**src/rtl/ifa_arb_pkg.sv**
```systemverilog
// Shared types and defaults for the ifa bus arbiter: FSM state encoding,
// default watchdog limit and the round-robin index helper.
package ifa_arb_pkg;

    typedef enum logic [2:0] {
        IDLE  = 3'd0,
        GRANT = 3'd1,
        START = 3'd2,
        WAIT  = 3'd3,
        DONE  = 3'd4
    } arb_state_t;

    localparam int IFA_ARB_TIMEOUT = 16;

    // Index reached by stepping 'step' places past 'base' on a ring of n requesters.
    function automatic int rr_wrap(input int base, input int step, input int n);
        return (base + step) % n;
    endfunction

endpackage

```
**src/rtl/ifa_bus_arbiter_rr_pick.sv**
```systemverilog
// Combinational round-robin picker: finds the first set request bit searching
// upward from (last+1) mod NREQ, with wrap.
module rr_pick
    import ifa_arb_pkg::*;
#(
    parameter int NREQ = 4
) (
    input  logic [NREQ-1:0]         req,
    input  logic [$clog2(NREQ)-1:0] last,
    output logic [NREQ-1:0]         pick,
    output logic [$clog2(NREQ)-1:0] pick_idx,
    output logic                    pick_valid
);

    localparam int IW = $clog2(NREQ);
    localparam logic [NREQ-1:0] ONE_HOT0 = NREQ'(1'b1);

    logic [IW-1:0] cand_idx_s;
    logic          hit_s;

    // Scan from farthest to nearest so the nearest requester after 'last' wins.
    always_comb begin
        pick       = '0;
        pick_idx   = '0;
        pick_valid = 1'b0;
        cand_idx_s = '0;
        hit_s      = 1'b0;
        for (int i = NREQ; i >= 1; i--) begin
            cand_idx_s = IW'(rr_wrap(int'(last), i, NREQ));
            hit_s      = req[cand_idx_s];
            pick       = hit_s ? (ONE_HOT0 << cand_idx_s) : pick;
            pick_idx   = hit_s ? cand_idx_s : pick_idx;
            pick_valid = pick_valid | hit_s;
        end
    end

endmodule

```
**src/rtl/ifa_bus_arbiter.sv**
```systemverilog
// Round-robin arbiter and transaction sequencer for the shared ifa bus:
// grant, start strobe, wait for rdy with watchdog abort, release.
module ifa_bus_arbiter
    import ifa_arb_pkg::*;
#(
    parameter int NREQ    = 4,
    parameter int TIMEOUT = IFA_ARB_TIMEOUT
) (
    input  logic                    clk,
    input  logic                    rst_n,
    input  logic [NREQ-1:0]         req,
    input  logic                    rdy,
    output logic [NREQ-1:0]         gnt,
    output logic                    start,
    output logic [$clog2(NREQ)-1:0] owner,
    output logic                    busy,
    output logic                    timeout_err
);

    localparam int IW = $clog2(NREQ);
    localparam int CW = $clog2(TIMEOUT);
    localparam logic [CW-1:0] CNT_LAST = CW'(TIMEOUT - 1);
    localparam logic [CW-1:0] CNT_MAX  = {CW{1'b1}};
    localparam logic [CW-1:0] CNT_ONE  = CW'(1'b1);
    localparam logic [IW-1:0] LAST_RST = IW'(NREQ - 1);

    arb_state_t       state_r;
    logic [IW-1:0]    last_r;
    logic [CW-1:0]    cnt_r;
    logic [NREQ-1:0]  gnt_r;
    logic             start_r;
    logic [IW-1:0]    owner_r;
    logic             busy_r;
    logic             terr_r;

    logic [NREQ-1:0]  pick_s;
    logic [IW-1:0]    pick_idx_s;
    logic             pick_valid_s;

    rr_pick #(.NREQ(NREQ)) u_rr_pick (
        .req        (req),
        .last       (last_r),
        .pick       (pick_s),
        .pick_idx   (pick_idx_s),
        .pick_valid (pick_valid_s)
    );

    // Transaction FSM with watchdog counter and registered outputs.
    always_ff @(posedge clk or negedge rst_n) begin
        if (!rst_n) begin
            state_r <= IDLE;
            last_r  <= LAST_RST;
            cnt_r   <= '0;
            gnt_r   <= '0;
            start_r <= 1'b0;
            owner_r <= '0;
            busy_r  <= 1'b0;
            terr_r  <= 1'b0;
        end else begin
            start_r <= 1'b0;
            terr_r  <= 1'b0;
            case (state_r)
                IDLE: begin
                    if (pick_valid_s) begin
                        gnt_r   <= pick_s;
                        owner_r <= pick_idx_s;
                        busy_r  <= 1'b1;
                        state_r <= GRANT;
                    end else begin
                        state_r <= IDLE;
                    end
                end
                GRANT: begin
                    // A requester that lets go before start forfeits its turn without moving 'last'.
                    if (req[owner_r]) begin
                        start_r <= 1'b1;
                        state_r <= START;
                    end else begin
                        gnt_r   <= '0;
                        busy_r  <= 1'b0;
                        state_r <= IDLE;
                    end
                end
                START: begin
                    cnt_r   <= '0;
                    state_r <= WAIT;
                end
                WAIT: begin
                    if (rdy) begin
                        state_r <= DONE;
                    end else if (cnt_r == CNT_LAST) begin
                        terr_r  <= 1'b1;
                        state_r <= DONE;
                    end else begin
                        cnt_r   <= (cnt_r == CNT_MAX) ? cnt_r : cnt_r + CNT_ONE;
                        state_r <= WAIT;
                    end
                end
                DONE: begin
                    gnt_r   <= '0;
                    busy_r  <= 1'b0;
                    last_r  <= owner_r;
                    state_r <= IDLE;
                end
                default: begin
                    gnt_r   <= '0;
                    busy_r  <= 1'b0;
                    state_r <= IDLE;
                end
            endcase
        end
    end

    assign gnt         = gnt_r;
    assign start       = start_r;
    assign owner       = owner_r;
    assign busy        = busy_r;
    assign timeout_err = terr_r;

endmodule
```
**config.mk**
```make
export PLATFORM = asap7
export DESIGN_NAME = ifa_bus_arbiter
export DESIGN_NICKNAME = d
export VERILOG_FILES = /design/src/rtl/ifa_arb_pkg.sv /design/src/rtl/ifa_bus_arbiter_rr_pick.sv /design/src/rtl/ifa_bus_arbiter.sv
export SDC_FILE = /design/constraint.sdc
export NUM_CORES = 1
export LEC_CHECK = 0
export ABC_AREA = 1
export BUFFER_PORTS_ARGS = -buffer_cell BUFx2_ASAP7_75t_R
export CAP_MARGIN = 10
export CORE_ASPECT_RATIO = 0.7
export CORE_MARGIN = 1
export CORE_UTILIZATION = 63
export CORNER = WC
export DETAILED_ROUTE_END_ITERATION = 10
export GPL_TIMING_DRIVEN = 1
export PLACE_DENSITY = 0.95
export SETUP_SLACK_MARGIN = 5.0
export SYNTH_ARGS = -nofsm -noshare
export SYNTH_HDL_FRONTEND = slang
export SYNTH_SLANG_ARGS = --single-unit
export TNS_END_PERCENT = 10
```
**constraint.sdc**
```tcl
# times in ps, capacitances in fF
create_clock -name clk -period 1329 [get_ports clk]
set_clock_uncertainty 20 [all_clocks]
set_input_delay 132.9 -clock clk [delete_from_list [all_inputs] [get_ports clk]]
set_output_delay 132.9 -clock clk [all_outputs]
set_load 2 [all_outputs]
```
==> summary.txt, run 1 <==
Run status
  • Status: completed

Floorplan
  • Initial Util: 0.683
  • Rows: 16
  • I/O pin count: 16
  • Die height: 6.67 um
  • Core area: 28.7 um^2
  • Die footprint: 57.8 um^2
  • Die W: 8.67 um

Detailed routing
  • Remaining DRCs: 0
  • Via count: 1444
  • Final ANT Viol Nets: 0
  • First-pass DRT Iterations: 2
  • M3 WL: 184 um
  • DR WL M4: 53 um
  • DR vias/cell: 6.39
  • DR iter-0 viols: 10
  • M2 wire length: 111 um
  • Routed WL per cell: 1.61 um
  • Post-Route WL: 363 um

Clock tree
  • Hold-fix buffers, CTS: 0
  • PostCTS Resize Cnt: 0
  • H-tree Lvls: 1
  • Later-pin clock latency in the skew report: 68 ps
  • Clock buffer depth: 2
  • CTS tree: done
  • Reg clk slew, reported paths: 49 ps
  • CTS buffer count: 3
  • Post-CTS Setup Inserts: 0
  • CTS sink cnt: 18
  • Root buffer cell: BUFx2

Timing
  • Rel. slew slack: 0.294
  • RSZ-0062 raised after global routing: false
  • Final Hold Viols: 0
  • Final Setup Violations: 0
  • Setup TNS: 0 ps
  • Final Cycle Share: 0.444
  • Fmax: 1690 MHz
  • Slew Limit Fails: 0
  • Worst-margin pin slew: 226 ps
  • Worst setup margin: 739 ps
  • Min cycle time layout: 590 ps

Global routing
  • Global route overflow: 0
  • Number of global-route vias before repair: 1389
  • Largest net degree at the start of global routing: 19
  • Total track usage: 0.0849
  • First-pass GRT wire length: 608 um

Power
  • Leakage: 203 nW
  • Max IR drop VDD: 955 uV
  • Final total power: 0.0866 mW
  • Pwr Density: 3860 mW/mm^2

Final layout
  • P&R area growth vs syn: 14.3%
  • Share of cells above drive strength 1: 0.186
  • Ant diodes: 0
  • Nets: 202
  • Fillers: 131
  • Sequential cell area: 6.82 um^2
  • Area taken by multi-input logic gates: 11.1 um^2

Yosys
  • Most instantiated cells after synthesis: INVx1 (26), NAND2x1 (23), DFFASRHQNx1 (18), OAI21x1 (18), NOR2x1 (15)
  • Cell variety after synth: 23
  • Share of flip-flops with an asynchronous set or reset: 1.00
  • Post-synth top area share: 0.348
  • Synth Warn #: 1
  • Register area share after synthesis: 0.348
  • Top_reg_cell synth: DFFASRHQNx1
  • Syn Area/Cell: 0.122 um^2
  • Most frequent cell after synthesis: INVx1
  • Yosys top cell by area: DFFASRHQNx1
  • Post-Syn Instances: 161
  • Top post-synthesis cells by area: DFFASRHQNx1 (35%), OAI21x1 (11%), NAND2x1 (10%)
  • Seq cells post-synth: 18
  • Post-Syn Area: 19.6 um^2

Placement
  • Gpl congestion: 0.552
  • Place WS: 748 ps
  • I/O Buffers: 15
  • Final HPWL DP: 297 um

Critical path
  • Worst EP arrival: 610 ps
  • Crit-path max FO: 13
  • Critical Path Source Type: flop
  • CP Capture Type: flop
  • Worst Path Required: 1348 ps
  • Crit Path Class: reg2reg

Worst hold path
  • Worst Hold Class: in2async

Flow run
  • Maxcap violations: 0
-- logic make-up after synthesis --
logic type	after synthesis	share of synthesized area
other cells	1	0.00223
simple gates	66	0.316
flops	18	0.348
buf+inv	31	0.0840
compound gates	44	0.242
xor+xnor	1	0.00818
-- sequential cells by signal, indices dropped and copies added (netlist names) --
| register | count |
|---|---|
| busy | 1 |
| cnt_r | 4 |
| gnt | 4 |
| last_r | 2 |
| owner | 2 |
| start | 1 |
| state_r | 3 |
| timeout_err | 1 |
-- final cells by class --
| cell class | instances | area share |
|---|---|---|
| tie cells | 18 | 0.0351 |
| repair buffers | 15 | 0.0488 |
| well taps | 32 | 0.0416 |
| flip-flops and latches | 18 | 0.304 |
| inverters | 28 | 0.0573 |
| clock buffers | 4 | 0.0176 |
| multi-input cells | 111 | 0.495 |
-- metal layers --
metal | vias up | track usage | part of all wire
M7 | - | 0 | 0
M6 | 0 | 0 | 0
M5 | 0 | 0.0284 | 0.036
M4 | 16 | 0.0322 | 0.15
M3 | 114 | 0.178 | 0.51
M2 | 753 | 0.177 | 0.31
M1 | 561 | - | -
-- path summary, 6_finish.rpt --
| kind | start | end | slack [ps] | depth (start not counted) |
|---|---|---|---|---|
| max | last_r[0] | owner[0] | 739 | 9 |
| min | rst_n | gnt[1] | 49 | 1 |
| max reg2reg | last_r[0] | owner[0] | 739 | 9 |
| min reg2reg | cnt_r[2] | cnt_r[2] | 63 | 1 |
| max in group asynchronous | rst_n | last_r[0] | 1165 | 1 |
| min in group clk | cnt_r[2] | cnt_r[2] | 63 | 1 |
-- through the flow --
step           instance area (um^2)   util  hold WS, ps  cells
2_1_floorplan                  20.4      -         60.5    178
3_3_place_gp                   22.0  0.767         62.7    222
3_5_place_dp                   22.0  0.767         64.3    222
4_1_cts                        22.4  0.781         50.9    226
5_1_grt                        22.4  0.781         48.5    226
6_report                       22.4  0.781         49.2    226
-- report_power, final --
part / leakage (nW) / internal, mW / switching (mW)
combinational: 159 / 0.0215 / 0.0341
sequential: 37.7 / 0.0170 / 0.00614
clock: 6.13 / 0.00379 / 0.00378
total: 203 / 0.0423 / 0.0441
-- critical path, stage by stage, from the launching register on --
cell and delay (ps):
DFFASRHQNx1 184, INVx1 77, NAND2x1 36, NAND2x1 32, NAND2x1 33, NAND2x1 59
NOR2x1 42, NOR3x1 26, NOR2x1 31, OAI21x1 21
-- placed cells by master, fill, tap and decap left out --
| cell type | n |
|---|---|
| INVx1 | 26 |
| NAND2x1 | 23 |
| OAI21x1 | 18 |
| DFFASRHQNx1 | 18 |
| TIEHIx1 | 18 |
| BUFx2 | 18 |
| NOR2x1 | 15 |
| AO21x1 | 12 |
| AOI21x1 | 11 |
| AND3x1 | 10 |
| AND2x2 | 6 |
| NOR3x1 | 3 |
| OA21x2 | 3 |
| OR2x2 | 2 |
| NAND2x2 | 2 |
| OR3x1 | 2 |
| XOR2x2 | 1 |
| INVx4 | 1 |
| NOR2x2 | 1 |
| OR4x1 | 1 |
| AND4x1 | 1 |
| INVx2 | 1 |
| BUFx8 | 1 |
No activity file was read; power rests on OpenSTA's default activity.
==> inputs of run 2 (changes only) <==
Settings changed: CORE_UTILIZATION 63 to 53, PLACE_DENSITY 0.95 to 0.87.
Clock period 1329 ps to 520 ps, I/O delays scaled along.
==> summary.txt, run 2 (synthesized netlist as in run 1, its figures left out) <==
Run status
  • Status: completed

Global routing
  • Largest net degree at the start of global routing: 17
  • First-pass GRT wire length: 619 um
  • Number of global-route vias before repair: 1388
  • Total track usage: 0.0716
  • Global route overflow: 0

Timing
  • Final Hold Viols: 0
  • Rel. slew slack: 0.674
  • Fmax: 2020 MHz
  • RSZ-0062 raised after global routing: false
  • Final Setup Violations: 0
  • Slew Limit Fails: 0
  • Min cycle time layout: 496 ps
  • Worst setup margin: 23.9 ps
  • Setup TNS: 0 ps
  • Worst-margin pin slew: 104 ps
  • Final Cycle Share: 0.954

Detailed routing
  • M3 WL: 163 um
  • Routed WL per cell: 1.46 um
  • First-pass DRT Iterations: 2
  • DR WL M4: 44 um
  • DR iter-0 viols: 27
  • Post-Route WL: 345 um
  • DR vias/cell: 6.11
  • M2 wire length: 129 um
  • Via count: 1447
  • Remaining DRCs: 0
  • Final ANT Viol Nets: 0

Clock tree
  • PostCTS Resize Cnt: 0
  • Root buffer cell: BUFx2
  • CTS tree: done
  • H-tree Lvls: 1
  • Clock buffer depth: 2
  • CTS buffer count: 3
  • Reg clk slew, reported paths: 46 ps
  • Later-pin clock latency in the skew report: 65 ps
  • CTS sink cnt: 18

Critical path
  • Worst Path Required: 540 ps
  • Worst EP arrival: 516 ps
  • Crit-path slowest cell: DFFASRHQNx1
  • CP Capture Type: flop
  • Crit Path Class: reg2reg
  • Crit-path max FO: 12
  • Max incr delay on CP: 96 ps
  • Worst path bufs/invs: 2
  • Critical Path Source Type: flop
  • Cell Chain, Critical Path: BUFx3 -> NOR2x1 -> AND2x2 -> OR4x1 -> INVx2 -> NAND2x1 -> OAI21x1 -> OA21x2
  • Cell family with most CP delay: simple AND/OR/NAND/NOR gates

Final layout
  • Ant diodes: 0
  • Nets: 209
  • P&R area growth vs syn: 17.6%
  • Post-Layout Cell Count: 237
  • End-of-flow core utilization: 0.656
  • Share of cells above drive strength 1: 0.214
  • Most common cell after layout, fill and taps aside: INVx1
  • Final cell area excluding filler cells: 23.1 um^2
  • Most frequent cells in the layout: INVx1 (26), NAND2x1 (23), BUFx2 (23)

Placement
  • I/O Buffers: 15
  • Place WS: 29.5 ps
  • Dpl cells: 228
  • Gpl congestion: 0.534
  • Cell Area, Placed: 22.3 um^2
  • Final HPWL DP: 286 um

Floorplan
  • I/O pin count: 16
  • Initial Util: 0.558
  • Die W: 9.27 um
  • Rows: 18
  • Die height: 7.09 um
  • Core area: 35.2 um^2
  • Die footprint: 65.7 um^2

Worst hold path
  • Worst Hold Class: in2reg

Power
  • Pwr Density: 9550 mW/mm^2
  • Max IR drop VDD: 3120 uV
  • Leakage: 211 nW

Flow run
  • Maxcap violations: 0
-- run 2: layout make-up --
cell class                 instances  area (um^2)
sequential                        18         6.82
fill                             199         12.1
tie                               18        0.787
clock buffer                       4        0.394
timing repair buffer              22         1.63
multi-input combinational        111         11.1
inverter                          28         1.28
tap                               36         1.05
-- run 2: timing repair --
action,CTS,global route
setup buffers,0,0
hold endpoints to repair,19,0
setup endpoints to repair,0,0
hold buffers,5,0
-- run 2: worst paths after layout --
check	depth (start not counted)	from	to	slack, ps
max	8	last_r[0]	owner[1]	24
min reg2reg	1	cnt_r[2]	cnt_r[2]	62
max in group asynchronous	5	rst_n	cnt_r[0]	366
min	4	rdy	timeout_err	13
max reg2reg	8	last_r[0]	owner[1]	24
min in group asynchronous	4	rst_n	last_r[1]	16
-- run 2: where the power goes --
part	switching, mW	leakage (nW)	internal (mW)
Clock	0.00928	6.13	0.00968
Combinational	0.0932	167	0.0563
Sequential	0.00815	37.7	0.0435
-- run 2: per-stage QoR --
step / total power [mW] / hold WS [ps]
after floorplan: 0.184 / -10.8
after global placement: 0.198 / 57.1
after detailed placement: 0.201 / 58.1
after CTS: 0.221 / 11.3
after global routing: 0.230 / 11.5
final: 0.220 / 12.8
-- run 2: layer usage --
| metal | GRT usage | vias to the layer above | part of all wire |
|---|---|---|---|
| M4 | 0.0241 | 12 | 0.13 |
| M2 | 0.174 | 770 | 0.37 |
| M3 | 0.136 | 90 | 0.47 |
| M5 | 0.0154 | 0 | 0.023 |
| M1 | - | 575 | - |
| M7 | 0 | - | 0 |
| M6 | 0 | 0 | 0 |
-- run 2: worst reg2reg max path: cells and delay by family (launching register included) --
family / cells / stage delay (ps)
compound gates: 2 / 52
simple gates: 4 / 200
flops: 1 / 96
buf+inv: 2 / 103
